**src/rtl/gpac_adc_fifo_arbiter_if.sv**
```systemverilog
// Bus bundle between the per-channel ADC receiver FIFOs, the arbiter and the
// single downstream FIFO consumer.
//
// Handshake: every stream here is first-word-fall-through. A word is valid
// whenever its EMPTY flag is low; the reader takes it by raising READ in that
// same cycle, and the word counts as transferred only when READ && !EMPTY at
// the clock edge. READ while EMPTY is high is legal and has no effect.
`timescale 1ns/1ps
interface gpac_adc_fifo_arbiter_if #(
    parameter int N_CH = 4
);
    localparam int IW = $clog2(N_CH);

    // Channel side (one lane per ADC receiver)
    logic [N_CH-1:0]    CH_ENABLE;
    logic [N_CH-1:0]    CH_FIFO_EMPTY;
    logic [32*N_CH-1:0] CH_FIFO_DATA;
    logic [N_CH-1:0]    CH_FIFO_READ;

    // Merged downstream stream
    logic               FIFO_READ;
    logic               FIFO_EMPTY;
    logic [31:0]        FIFO_DATA;

    // Status
    logic [N_CH-1:0]    GRANT;
    logic               BUSY;

    // Debug view of the arbiter bookkeeping
    logic [IW-1:0]      dbg_ptr;
    logic [7:0]         dbg_burst_cnt;

    modport slave (
        input  CH_ENABLE, CH_FIFO_EMPTY, CH_FIFO_DATA, FIFO_READ,
        output CH_FIFO_READ, FIFO_EMPTY, FIFO_DATA, GRANT, BUSY,
        output dbg_ptr, dbg_burst_cnt
    );

    modport master (
        output CH_ENABLE, CH_FIFO_EMPTY, CH_FIFO_DATA, FIFO_READ,
        input  CH_FIFO_READ, FIFO_EMPTY, FIFO_DATA, GRANT, BUSY,
        input  dbg_ptr, dbg_burst_cnt
    );
endinterface

```
**src/rtl/gpac_adc_fifo_arbiter.sv**
```systemverilog
// Round-robin read arbiter merging N_CH FWFT channel FIFOs into one FWFT
// stream. One channel is granted at a time for at most MAX_BURST words; the
// data path is purely combinational, so nothing is buffered inside.
// The interface instance must be built with the same N_CH as this module.
`timescale 1ns/1ps
module gpac_adc_fifo_arbiter #(
    parameter int N_CH      = 4,
    parameter int MAX_BURST = 16
) (
    input  logic                   BUS_CLK,
    input  logic                   BUS_RST,
    gpac_adc_fifo_arbiter_if.slave bus
);
    localparam int         IW        = $clog2(N_CH);
    localparam logic [7:0] LAST_BEAT = 8'(MAX_BURST - 1);

    typedef enum logic {
        S_IDLE  = 1'b0,
        S_GRANT = 1'b1
    } state_t;

    state_t          state, state_n;
    logic [IW-1:0]   grant_idx, grant_idx_n;
    logic [IW-1:0]   ptr, ptr_n;
    logic [7:0]      burst_cnt, burst_cnt_n;

    logic [N_CH-1:0] cand;
    logic [IW-1:0]   pick_idx;
    logic            pick_found;
    logic            cur_empty;
    logic            transfer;

    // (base + off) mod N_CH for base < N_CH and 0 <= off < N_CH
    function automatic logic [IW-1:0] wrap_add(input logic [IW-1:0] base, input int off);
        int s;
        s = int'(base) + off;
        if (s >= N_CH) s = s - N_CH;
        return IW'(s);
    endfunction

    // Pick the first ready channel scanning upward from ptr; scanning the
    // offsets downward lets the smallest offset win without a break
    always_comb begin
        cand       = bus.CH_ENABLE & ~bus.CH_FIFO_EMPTY;
        pick_found = 1'b0;
        pick_idx   = ptr;
        for (int k = N_CH - 1; k >= 0; k--) begin
            if (cand[wrap_add(ptr, k)]) begin
                pick_found = 1'b1;
                pick_idx   = wrap_add(ptr, k);
            end
        end
    end

    // Next-state logic plus the combinational grant-side data path
    always_comb begin
        state_n          = state;
        grant_idx_n      = grant_idx;
        ptr_n            = ptr;
        burst_cnt_n      = burst_cnt;
        cur_empty        = 1'b1;
        transfer         = 1'b0;
        bus.FIFO_EMPTY   = 1'b1;
        bus.FIFO_DATA    = '0;
        bus.CH_FIFO_READ = '0;
        bus.GRANT        = '0;
        bus.BUSY         = 1'b0;

        case (state)
            S_IDLE: begin
                if (pick_found) begin
                    state_n     = S_GRANT;
                    grant_idx_n = pick_idx;
                    burst_cnt_n = '0;
                end
            end
            S_GRANT: begin
                // A disabled channel looks empty immediately, which also
                // forces the release below at the coming edge
                cur_empty = bus.CH_FIFO_EMPTY[grant_idx] | ~bus.CH_ENABLE[grant_idx];
                transfer  = bus.FIFO_READ & ~cur_empty;

                bus.FIFO_EMPTY              = cur_empty;
                bus.FIFO_DATA               = bus.CH_FIFO_DATA[{grant_idx, 5'b0} +: 32];
                bus.CH_FIFO_READ[grant_idx] = transfer;
                bus.GRANT[grant_idx]        = 1'b1;
                bus.BUSY                    = 1'b1;

                if (transfer) begin
                    burst_cnt_n = burst_cnt + 8'd1;
                end
                // Release on a full burst or when the channel has nothing
                // to offer this cycle; priority moves past the granted one
                if ((transfer && (burst_cnt == LAST_BEAT)) || cur_empty) begin
                    state_n     = S_IDLE;
                    ptr_n       = wrap_add(grant_idx, 1);
                    burst_cnt_n = '0;
                end
            end
            default: begin
                state_n = S_IDLE;
            end
        endcase
    end

    // Bookkeeping registers; async reset drops the grant and every strobe
    always_ff @(posedge BUS_CLK or posedge BUS_RST) begin
        if (BUS_RST) begin
            state     <= S_IDLE;
            grant_idx <= '0;
            ptr       <= '0;
            burst_cnt <= '0;
        end else begin
            state     <= state_n;
            grant_idx <= grant_idx_n;
            ptr       <= ptr_n;
            burst_cnt <= burst_cnt_n;
        end
    end

    assign bus.dbg_ptr       = ptr;
    assign bus.dbg_burst_cnt = burst_cnt;

endmodule

```
**src/flat_wrapper.sv**
```systemverilog
// flat-port wrapper written by rule: the top's interface ports become plain ports
module gpac_adc_fifo_arbiter_flat 
#(
    parameter int N_CH      = 4,
    parameter int MAX_BURST = 16
)
  (BUS_CLK, BUS_RST, bus_CH_ENABLE, bus_CH_FIFO_EMPTY, bus_CH_FIFO_DATA, bus_FIFO_READ, bus_CH_FIFO_READ, bus_FIFO_EMPTY, bus_FIFO_DATA, bus_GRANT, bus_BUSY, bus_dbg_ptr, bus_dbg_burst_cnt);
  gpac_adc_fifo_arbiter_if #(.N_CH(N_CH)) bus_i ();
  input  logic BUS_CLK;
  input  logic BUS_RST;
  input wire logic [$bits(bus_i.CH_ENABLE)-1:0] bus_CH_ENABLE;
  input wire logic [$bits(bus_i.CH_FIFO_EMPTY)-1:0] bus_CH_FIFO_EMPTY;
  input wire logic [$bits(bus_i.CH_FIFO_DATA)-1:0] bus_CH_FIFO_DATA;
  input wire logic [$bits(bus_i.FIFO_READ)-1:0] bus_FIFO_READ;
  output wire logic [$bits(bus_i.CH_FIFO_READ)-1:0] bus_CH_FIFO_READ;
  output wire logic [$bits(bus_i.FIFO_EMPTY)-1:0] bus_FIFO_EMPTY;
  output wire logic [$bits(bus_i.FIFO_DATA)-1:0] bus_FIFO_DATA;
  output wire logic [$bits(bus_i.GRANT)-1:0] bus_GRANT;
  output wire logic [$bits(bus_i.BUSY)-1:0] bus_BUSY;
  output wire logic [$bits(bus_i.dbg_ptr)-1:0] bus_dbg_ptr;
  output wire logic [$bits(bus_i.dbg_burst_cnt)-1:0] bus_dbg_burst_cnt;
  assign bus_i.CH_ENABLE = bus_CH_ENABLE;
  assign bus_i.CH_FIFO_EMPTY = bus_CH_FIFO_EMPTY;
  assign bus_i.CH_FIFO_DATA = bus_CH_FIFO_DATA;
  assign bus_i.FIFO_READ = bus_FIFO_READ;
  assign bus_CH_FIFO_READ = bus_i.CH_FIFO_READ;
  assign bus_FIFO_EMPTY = bus_i.FIFO_EMPTY;
  assign bus_FIFO_DATA = bus_i.FIFO_DATA;
  assign bus_GRANT = bus_i.GRANT;
  assign bus_BUSY = bus_i.BUSY;
  assign bus_dbg_ptr = bus_i.dbg_ptr;
  assign bus_dbg_burst_cnt = bus_i.dbg_burst_cnt;
  gpac_adc_fifo_arbiter #(.N_CH(N_CH), .MAX_BURST(MAX_BURST)) u_core (.BUS_CLK(BUS_CLK), .BUS_RST(BUS_RST), .bus(bus_i));
endmodule
```
**config.mk**
```make
export PLATFORM = asap7
export DESIGN_NAME = gpac_adc_fifo_arbiter_flat
export DESIGN_NICKNAME = d
export VERILOG_FILES = /design/src/rtl/gpac_adc_fifo_arbiter_if.sv /design/src/rtl/gpac_adc_fifo_arbiter.sv /design/src/flat_wrapper.sv
export SDC_FILE = /design/constraint.sdc
export NUM_CORES = 1
export LEC_CHECK = 0
export ABC_AREA = 1
export BUFFER_PORTS_ARGS = -buffer_cell BUFx2_ASAP7_75t_R
export CAP_MARGIN = 10
export CORE_UTILIZATION = 44
export CORNER = BC
export CTS_CLUSTER_DIAMETER = 5
export CTS_CLUSTER_SIZE = 20
export DETAILED_ROUTE_END_ITERATION = 10
export GPL_ROUTABILITY_DRIVEN = 0
export GPL_TIMING_DRIVEN = 0
export PLACE_DENSITY = 0.87
export SETUP_SLACK_MARGIN = 2.0
export SLEW_MARGIN = 20
export SYNTH_ARGS = -nofsm -noshare
export SYNTH_HDL_FRONTEND = slang
export SYNTH_SLANG_ARGS = --single-unit
```
**constraint.sdc**
```tcl
# times in ps, capacitances in fF
create_clock -name BUS_CLK -period 210 [get_ports BUS_CLK]
set_input_delay 21 -clock BUS_CLK [delete_from_list [all_inputs] [get_ports BUS_CLK]]
set_output_delay 21 -clock BUS_CLK [all_outputs]
set_load 5 [all_outputs]
```
==> metrics, run 1 <==
CP max stage delay 54 ps; Die W 10.79 µm; YS warnings 1; DR vias/cell 6.486; final setup fails 42; # rows 32; total vias in the final route 3684; FF-to-FF Start u_core.grant_idx[0]; Die Footprint 116.5 µm²; Worst-Skew Late Latency 31 ps; sw frac 49.16%; register-to-register setup slack -9 ps; crit-path cells INVx2 -> NAND2x1 -> AO21x1 -> NAND2x2 -> AND3x4 -> AND2x2 -> BUFx6f; CP Capture Type primary output; CP Class reg2out; Mapped Area 34.03 µm²; DP Area 50.27 µm²; final slew viol count 0; post-synthesis sequential area ratio 14.48%; Async S/R FF share, synth 100.0%; Comb power frac 90.9%; Total Wirelength 1169 µm; post-route setup TNS -448.8 ps; peak fanout along the critical path 5; Layout Skew 2.142 ps; Yosys top cell by area AO22x1; All-Layer GR Usage 11.28%; DRT iter0 DRCs 18; post-layout min period 227.4 ps; worst hold-check path type in2async; Internal 1.145 mW; clock slew at reported path FFs 19 ps; Mapped Cells 279; n_diodes 0; synthesis-stage register bit count 13; Clock Tree Root BUFx2; Critical-path top delay cell DFFASRHQNx1; final instance area 55.96 µm²; DR WL/cell 2.058 µm; RSZ-0062 raised after global routing yes; area grow syn2layout 64.44%; Area contributors post-synth AO22x1, DFFASRHQNx1, OA21x2, NAND2x1, NAND3x1; CTS buffer count 3; outcome complete, but fails checks; vias in the first global route 3612; Reg power frac 5.4%; fmax 4.397 GHz; setup ws final -17.42 ps; Hold Vio Cnt, Final 0; Sw Pwr 1.107 mW; ratio of cells with drive above 1 in the final layout 62.70%; DR pass1 iterations 3; final cycle utilization of the critical path 108.3%; HPWL after DPL 954.3 µm; number of max-cap violations 0; most numerous cell in the Yosys netlist AO22x1; syn_area_per_cell 0.1220 µm²; CTS max path bufs 2; global-route wire length before repair 1683 µm; Leak Pwr 34.36 nW; post-synth top area share 24.68%; Reg-to-Reg End u_core.bus.dbg_burst_cnt[2]; largest net degree at the start of global routing 14; M4 wire length 187 µm; DRC 0; R2R depth 11; die extent in y 10.79 µm; Slew headroom 74.03%; Required @ worst endpoint 189 ps; core area 75.58 µm²; WL M2 339 µm; post-route ant nets 0; VDD IR-drop max 10.86 mV; layout net count 644; clk sinks 13; gr ovfl total 0; worst-margin pin slew 83.11 ps; power density cells 40240 mW/mm²; routed wl M3 541 µm; Worst Path Arrival 206 ps; Clock power frac 3.7%; violated checks negative setup slack; initial core utilization 45.02%; CP Launch Type flop; Synth top cells by count AO22x1, OA21x2, NAND2x1; Max H-tree Level 1; Boundary Pins 191; Post-CTS Hold Buffers 0; Distinct cells, synth 30; I/O Buffers 190; ys flop type DFFASRHQNx1; CTS tree done
==> metrics by stage <==
stage	std cells	worst slack, ps	hold WS (ps)	power (mW)	util (%)
after floorplan	291	7.722	23.55	1.430	-
after global routing	568	-23.46	3.983	2.319	74.04
after detailed placement	545	-4.670	40.31	1.768	66.51
after global placement	545	-2.496	39.85	1.754	66.51
after CTS	556	-13.32	4.711	1.970	69.48
final	568	-17.42	4.230	2.252	74.04
==> cell usage in the layout (no fill, tap or decap), drive strengths merged, types with 9 or more instances in the layout <==
| cell | n |
|---|---|
| INV | 23 |
| NAND2 | 32 |
| OA21 | 33 |
| NOR2 | 17 |
| AND2 | 9 |
| NAND3 | 15 |
| OAI21 | 15 |
| AO22 | 64 |
| DFFASRHQN | 13 |
| AOI21 | 10 |
| TIEHI | 13 |
| BUF | 237 |
==> registers in the layout, summed over array words and instances (netlist names) <==
name,cells
u_core.state,1
u_core.grant_idx,2
u_core.bus.dbg_ptr,2
u_core.bus.dbg_burst_cnt,8
==> routing by layer <==
layer,GRT usage (%),share of wire (%),vias to the layer above
M5,4.852,8.6,0
M6,0,0,0
M3,23.82,46,324
M2,22.49,29,1808
M1,-,-,1441
M4,3.601,16,111
M7,0,0,-
==> repair_timing <==
| item | in CTS | in global routing |
|---|---|---|
| cloned | 1 | 2 |
| gates resized for setup | 37 | 99 |
| setup buffers | 6 | 11 |
| pin swaps | 11 | 28 |
| endpoints found under the setup margin | 47 | 51 |
| endpoints found under the hold margin | 0 | 0 |
==> kinds of logic (layout without fill, tap and decap cells) <==
| group | after synthesis | count (layout) | synth area share (%) |
|---|---|---|---|
| compound gates | 125 | 125 | 44.26 |
| xor+xnor | 8 | 8 | 3.770 |
| buf+inv | 47 | 260 | 9.726 |
| flops | 13 | 13 | 14.48 |
| other cells | 1 | 13 | 0.1285 |
| simple gates | 85 | 85 | 27.63 |
==> critical path: cells and delay by family (launching register included) <==
| kind | cells | cell delay [ps] |
|---|---|---|
| buffers and inverters | 2 | 34 |
| flip-flops | 1 | 54 |
| AO/OA/AOI/OAI | 1 | 19 |
| AND/OR/NAND/NOR | 4 | 66 |
==> worst max-delay path by stage <==
stage                   startpoint                     endpoint  cells after the start
2_1_floorplan  u_core.grant_idx[0]  u_core.bus.dbg_burst_cnt[0]                     10
3_3_place_gp   u_core.grant_idx[0]  u_core.bus.dbg_burst_cnt[0]                     10
3_5_place_dp   u_core.grant_idx[0]  u_core.bus.dbg_burst_cnt[0]                     10
4_1_cts        u_core.grant_idx[0]          bus_CH_FIFO_READ[2]                      7
5_1_grt        u_core.grant_idx[0]          bus_CH_FIFO_READ[0]                      7
6_report       u_core.grant_idx[0]          bus_CH_FIFO_READ[2]                      7
==> final cells by class <==
cell class	count	area [µm²]
plain buffers	24	2.785
clock buffers	4	0.4520
fillers	389	19.62
inverters	23	1.254
multi-input cells	218	26.32
flip-flops and latches	13	4.928
well taps	64	1.866
tie cells	13	0.5686
repair buffers	209	17.79
==> power by group through the flow <==
stage / sequential, mW / clock [mW] / combinational (mW)
global route: 0.122 / 0.0885 / 2.11
floorplan: 0.126 / 0 / 1.30
CTS: 0.125 / 0.0849 / 1.76
finish: 0.121 / 0.0840 / 2.05
global placement: 0.127 / 0 / 1.63
detailed placement: 0.128 / 0 / 1.64
Power figures use the tool's default switching activity.
==> inputs of run 2 (changes only) <==
--- a/config.mk
+++ b/config.mk
@@ -15,7 +15,8 @@
 export DETAILED_ROUTE_END_ITERATION = 10
 export GPL_ROUTABILITY_DRIVEN = 0
 export GPL_TIMING_DRIVEN = 0
-export PLACE_DENSITY = 0.87
+export MAX_ROUTING_LAYER = M5
+export PLACE_DENSITY_LB_ADDON = 0.3
 export SETUP_SLACK_MARGIN = 2.0
 export SLEW_MARGIN = 20
 export SYNTH_ARGS = -nofsm -noshare
==> run 2 against run 1 <==
Against the previous run:
- the flow still finishes with violations (negative setup slack)
- count of clock-buffer cells in the layout did not move
- cell area fell by 0.16%
- critical path depth rose by 1
- global-route usage rose by 4.0 points
- worst hold slack improved by 0.98 ps
- core utilization fell by 0.12 points
- first-iteration DRC count rose by 140%
==> metrics, run 2 (same netlist as run 1, synthesis figures left out) <==
CTS max path bufs 2 (unchanged); setup ws final -15.17 ps (+2.251 ps); Critical-path top delay cell DFFASRHQNx1; non-filler cells, final 568 (unchanged); final core occ 73.92% (-0.12 points); number of max-cap violations 0 (unchanged); core area 75.58 µm² (unchanged); final setup fails 43 (+2.4%); crit-path cells BUFx3 -> BUFx6f -> NAND2x1 -> AOI21x1 -> NOR2x2 -> AND3x4 -> AND2x2 -> BUFx6f; global-route wire length before repair 1743 µm (+3.6%); peak fanout along the critical path 5 (unchanged); vias in the first global route 3552 (-1.7%); clk sinks 13 (unchanged); clock slew at reported path FFs 17 ps (-2 ps); gr ovfl total 0 (unchanged); final cycle utilization of the critical path 107.2% (-1.1 points); WL M2 391 µm (+15%); initial core utilization 45.02% (unchanged); area of the multi-input gates 26.19 µm² (-0.50%); post-route ant nets 0 (unchanged); Reg-to-Reg End u_core.bus.dbg_burst_cnt[6]; I/O Buffers 190 (unchanged); area grow syn2layout 64.18%; Hold Vio Cnt, Final 0 (unchanged); Worst Path Arrival 204 ps (-2 ps); CTS buffer count 3 (unchanged); FF-to-FF Start u_core.grant_idx[0]; Die W 10.79 µm (unchanged); fmax 4.441 GHz (+1.0%); HPWL after DPL 994.9 µm (+4.3%); Setup Slack @ Placement -4.907 ps (-0.2373 ps); post-route setup TNS -498.1 ps (-49.29 ps); Critical Path End bus_CH_FIFO_READ[0]; number of flip-flops in the largest register 8 (unchanged); CP max stage delay 47 ps (-7 ps); routed wl M3 539 µm (-0.37%); outcome complete, but fails checks; register-to-register setup slack -7 ps (+2 ps); final slew viol count 0 (unchanged); Required @ worst endpoint 189 ps (about the same); # placed instances 545 (unchanged); Layout Skew 2.016 ps (-0.1264 ps); commonest cells after routing, fill and taps aside BUFx2, AO22x1, BUFx6f; Worst-Skew Late Latency 31 ps (about the same); CTS tree done; RSZ-0062 raised after global routing yes; Clock Tree Root BUFx2; Max H-tree Level 1 (unchanged); largest net degree at the start of global routing 14 (unchanged); Leak Pwr 34.10 nW (-0.74%); VDD IR-drop max 11.83 mV (+9.0%); n_diodes 0 (unchanged); CP Capture Type primary output; worst-margin pin slew 82.44 ps (-0.6646 ps); CP Launch Type flop; commonest non-fill, non-tap cell in the layout BUFx2; post-layout min period 225.2 ps (-2.251 ps); register area 4.928 µm² (unchanged); Slew headroom 74.24% (+0.21 points); ratio of cells with drive above 1 in the final layout 61.11% (-1.6 points); DR pass1 iterations 3 (unchanged); die extent in y 10.79 µm (unchanged); DRC 0 (unchanged); total vias in the final route 3718 (+0.92%); power density cells 40070 mW/mm² (-0.41%); Boundary Pins 191 (unchanged); worst hold-check path type in2async; DRT iter0 DRCs 43 (+25); CP Launch Point u_core.grant_idx[0]; FILL cells 377 (-3.1%); violated checks negative setup slack; All-Layer GR Usage 15.31% (+4.0 points); CP Class reg2out; R2R depth 11 (unchanged); Total Wirelength 1215 µm (+3.9%); # rows 32 (unchanged); Die Footprint 116.5 µm² (unchanged); M4 wire length 197 µm (+5.3%); layout net count 644 (unchanged); critical path's most frequent cell BUFx6f; DR vias/cell 6.546 (+0.92%); DR WL/cell 2.139 µm (+3.9%)
[run 2: changes by cell type in the layout (fill, tap and decap cells not counted), moves of 5 or more]
cell    before  now
BUFx3       19   25
BUFx6f      41   46
AO22x2      11    2
AO22x1      53   62
BUFx2      172  164
[run 2: report_power, final]
group | switching, mW | internal [mW]
clock | 0.0305 | 0.0253
sequential | 0.0179 | 0.105
combinational | 1.06 | 1.00
total | 1.11 | 1.13
[run 2: how the worst min path moves through the flow]
stage          startpoint                           to  cells past startpoint
5_1_grt           BUS_RST  u_core.bus.dbg_burst_cnt[4]                      2
3_3_place_gp      BUS_RST          u_core.grant_idx[0]                      2
2_1_floorplan     BUS_RST  u_core.bus.dbg_burst_cnt[0]                      1
3_5_place_dp      BUS_RST  u_core.bus.dbg_burst_cnt[4]                      2
6_report          BUS_RST  u_core.bus.dbg_burst_cnt[4]                      2
4_1_cts           BUS_RST  u_core.bus.dbg_burst_cnt[3]                      2
[run 2: per-stage QoR]
step	cell area, µm²	hold slack [ps]	power (mW)
3_3_place_gp	50.27	40.25	1.757
6_report	55.87	5.215	2.239
2_1_floorplan	34.55	23.55	1.430
5_1_grt	55.87	6.124	2.305
4_1_cts	52.55	6.243	1.950
3_5_place_dp	50.27	40.68	1.769
[run 2: routing by layer]
metal  vias up  GRT usage, %  part of all wire, %
M1        1441             -                    -
M7           -             -                    0
M5           0         5.296                  7.1
M2        1844         24.42                   32
M4          97         4.314                   16
M6           0             -                    0
M3         336         23.47                   44
[run 2: worst max-delay path, delay by kind of cell, from the launching register on]
family / cells / cell delay, ps
and+or+nand+nor: 4 / 61
buffers and inverters: 3 / 49
DFF: 1 / 47
AOI/OAI and AO/OA: 1 / 12
[run 2: layout make-up]
type                    count  share of cell area, %
multi-input cells         218                  46.87
clock buffers               4                 0.5219
well taps                  64                  3.340
tie cells                  13                  1.018
flip-flops and latches     13                  8.820
repair buffers            210                  32.36
inverters                  23                  2.218
plain buffers              23                  4.854
[run 2: repair_timing]
item,in CTS,in global routing
pin swaps,8,11
hold buffers,0,0
resized for setup,34,111
gates cloned,2,4
endpoints found under the setup margin,47,50
setup buffers,9,5
==> inputs of run 3 (changes only) <==
--- a/config.mk
+++ b/config.mk
@@ -5,10 +5,9 @@
 export SDC_FILE = /design/constraint.sdc
 export NUM_CORES = 1
 export LEC_CHECK = 0
-export ABC_AREA = 1
 export BUFFER_PORTS_ARGS = -buffer_cell BUFx2_ASAP7_75t_R
 export CAP_MARGIN = 10
-export CORE_UTILIZATION = 44
+export CORE_UTILIZATION = 45
 export CORNER = BC
 export CTS_CLUSTER_DIAMETER = 5
 export CTS_CLUSTER_SIZE = 20
@@ -16,7 +15,7 @@
 export GPL_ROUTABILITY_DRIVEN = 0
 export GPL_TIMING_DRIVEN = 0
 export MAX_ROUTING_LAYER = M5
-export PLACE_DENSITY_LB_ADDON = 0.3
+export PLACE_DENSITY = 0.91
 export SETUP_SLACK_MARGIN = 2.0
 export SLEW_MARGIN = 20
 export SYNTH_ARGS = -nofsm -noshare
==> run 3 against run 2 <==
Against the previous run:
- the run still ends with negative setup slack unresolved
- cell area fell by 2.9%
- global-route usage rose by 0.81 points
- count of clock-buffer cells in the layout did not move
- first-iteration DRC count rose by 140%
==> metrics, run 3 <==
post-route ant nets 0 (unchanged); Slew headroom 74.81% (+0.57 points); CP Class reg2out; Leak Pwr 35.94 nW (+5.4%); DRC 0 (unchanged); CTS buffer count 3 (unchanged); Compound-Gate Fraction of Synth Area 37.04% (-7.2 points); final setup fails 32 (-26%); Distinct cells, synth 37 (+23%); clock slew at reported path FFs 19 ps (+2 ps); Internal 1.166 mW (+2.9%); Die W 10.87 µm (+0.68%); Yosys top cell by area AND2x2; Sw Pwr 1.012 mW (-8.5%); die extent in y 10.87 µm (+0.68%); sw frac 46.47% (-2.9 points); setup ws final -12.74 ps (+2.431 ps); routed wl M3 564 µm (+4.6%); Worst-Skew Late Latency 31 ps (about the same); commonest cells after routing, fill and taps aside BUFx2, AND2x2, AO21x1; core area 76.05 µm² (+0.62%); Post-CTS Hold Buffers 0 (unchanged); XOR/XNOR Fraction of Synth Area 0.4532% (-3.3 points); register-to-register setup slack 4 ps (+11 ps); most numerous cell in the Yosys netlist AND2x2; Worst Path Arrival 202 ps (-2 ps); Total Wirelength 1259 µm (+3.6%); ys flop type DFFASRHQNx1; commonest non-fill, non-tap cell in the layout BUFx2; simple-gate share of the synthesized area 38.48% (+11 points); gr ovfl total 0 (unchanged); ratio of cells with drive above 1 in the final layout 70.27% (+9.2 points); Die Footprint 118.1 µm² (+1.4%); I/O Buffers 189 (-0.53%); M4 wire length 176 µm (-11%); Async S/R FF share, synth 100.0% (unchanged); worst-margin pin slew 80.62 ps (-1.820 ps); HPWL after DPL 1049 µm (+5.4%); number of flip-flops in the largest register 8 (unchanged); DR vias/cell 6.792 (+3.8%); area grow syn2layout 53.36%; Mapped Cells 346 (+24%); total vias in the final route 4204 (+13%); fmax 4.490 GHz (+1.1%); number of max-cap violations 0 (unchanged); final cycle utilization of the critical path 106.1% (-1.2 points); Clock power frac 2.6% (about the same); global-route wire length before repair 1952 µm (+12%); DR WL/cell 2.034 µm (-4.9%); RSZ-0062 raised after global routing yes; peak fanout along the critical path 10 (+5); Clock Tree Root BUFx2; DP Area 51.55 µm² (+2.6%); post-synth top area share 17.80% (-6.9 points); YS warnings 1 (unchanged); CP Launch Type flop; Boundary Pins 191 (unchanged); Hold Vio Cnt, Final 0 (unchanged); worst hold-check path type in2async; syn_area_per_cell 0.1023 µm² (-16%); final instance area 54.27 µm² (-2.9%); violated checks negative setup slack; Required @ worst endpoint 189 ps (about the same); WL M2 424 µm (+8.4%); VDD IR-drop max 11.25 mV (-4.9%); Comb power frac 91.9% (about the same); FILL cells 410 (+8.8%); # rows 32 (unchanged); CP Capture Type primary output; Layout Skew 2.590 ps (+0.5742 ps); post-layout min period 222.7 ps (-2.431 ps); DR pass1 iterations 4 (+1); Mapped Area 35.39 µm² (+4.0%); vias in the first global route 3894 (+9.6%); synthesis-stage register bit count 13 (unchanged); CTS tree done; DRT iter0 DRCs 105 (+140%); n_diodes 0 (unchanged); CTS max path bufs 2 (unchanged); outcome complete, but fails checks; largest family of logic cells by synthesized area simple AND/OR/NAND/NOR gates; Synth top cells by count AND2x2, AO21x1, OA211x2, OR2x2, BUFx2; initial core utilization 46.53% (+1.5 points); adder-cell area share of the yosys netlist 0% (unchanged); largest net degree at the start of global routing 14 (unchanged); post-synthesis sequential area ratio 13.93% (-0.55 points); All-Layer GR Usage 16.12% (+0.81 points); power density cells 40140 mW/mm² (+0.18%); Area contributors post-synth AND2x2, AO21x1, DFFASRHQNx1, OA211x2, OR2x2; Tot Pwr 2.178 mW (-2.7%); final slew viol count 0 (unchanged); clk sinks 13 (unchanged); layout net count 695 (+7.9%); Max H-tree Level 1 (unchanged); Reg power frac 5.4% (about the same)
[run 3: cell types whose count changed after synthesis, sizes merged, moves of 29 or more]
cell   previous run  this run
OA21             33         4
AND2              9        72
AO22             64         0
AO21              1        76
OR2               1        33
OA211             0        33
[run 3: repair_timing]
action,CTS,global route
setup endpoints to repair,39,36
hold endpoints to repair,0,0
resized for setup,84,5
pin swaps,1,1
setup buffers,4,0
[run 3: worst paths after layout]
path | endpoint | cells past startpoint | startpoint
setup / recovery | bus_FIFO_DATA[14] | 7 | u_core.grant_idx[1]
hold / removal | u_core.bus.dbg_burst_cnt[0] | 2 | BUS_RST
setup reg to reg | u_core.bus.dbg_burst_cnt[2] | 9 | u_core.grant_idx[1]
hold reg to reg | u_core.bus.dbg_burst_cnt[5] | 2 | u_core.bus.dbg_burst_cnt[5]
max in group asynchronous | u_core.bus.dbg_burst_cnt[7] | 2 | BUS_RST
min in group BUS_CLK | u_core.bus.dbg_burst_cnt[2] | 4 | bus_FIFO_READ
[run 3: worst max-delay path, cell delays in order, from the launching register on]
cell and delay (ps):
DFFASRHQNx1 44, BUFx6f 19, INVx4 10, BUFx3 20, AO21x1 17, OR2x2 15, OA211x2 26, BUFx3 18
[run 3: cells by family after synthesis]
family / count (synthesis)
AND/OR/NAND/NOR: 149
AO/OA/AOI/OAI: 128
other: 1
buffers and inverters: 54
flip-flops: 13
XOR/XNOR: 1
[run 3: layer usage]
metal / vias to the layer above / track usage [%] / share of wire (%)
M7: - / - / 0
M6: 0 / - / 0
M5: 0 / 5.104 / 7.5
M4: 105 / 3.711 / 14
M3: 405 / 24.46 / 45
M2: 2081 / 27.09 / 34
M1: 1613 / - / -
[run 3: metrics by stage]
stage | hold WS [ps] | utilization [%] | setup TNS [ps] | worst slack, ps | cells
6_report | 3.220 | 71.36 | -352.0 | -12.74 | 619
5_1_grt | 5.425 | 71.36 | -481.5 | -17.11 | 619
4_1_cts | 4.847 | 70.95 | -322.2 | -11.40 | 619
3_5_place_dp | 39.98 | 67.79 | 0 | 1.828 | 611
3_3_place_gp | 39.20 | 67.79 | 0 | 2.566 | 611
2_1_floorplan | 23.55 | - | 0 | 25.60 | 358
[run 3: cell type report]
class	count	area, µm²	area share, %
Tap cell	64	1.866	3.439
Multi-Input combinational cell	278	27.12	49.97
Inverter	25	1.254	2.311
Buffer	29	3.178	5.857
Sequential cell	13	4.928	9.081
Clock buffer	4	0.2916	0.5373
Tie cell	13	0.5686	1.048
Timing Repair Buffer	193	15.06	27.75
[run 3: power groups by stage]
stage	combinational (mW)	sequential [mW]	clock, mW
3_5_place_dp	1.78	0.129	0
3_3_place_gp	1.77	0.128	0
6_report	2.00	0.118	0.0573
4_1_cts	1.99	0.118	0.0572
5_1_grt	2.06	0.120	0.0592
2_1_floorplan	1.41	0.126	0
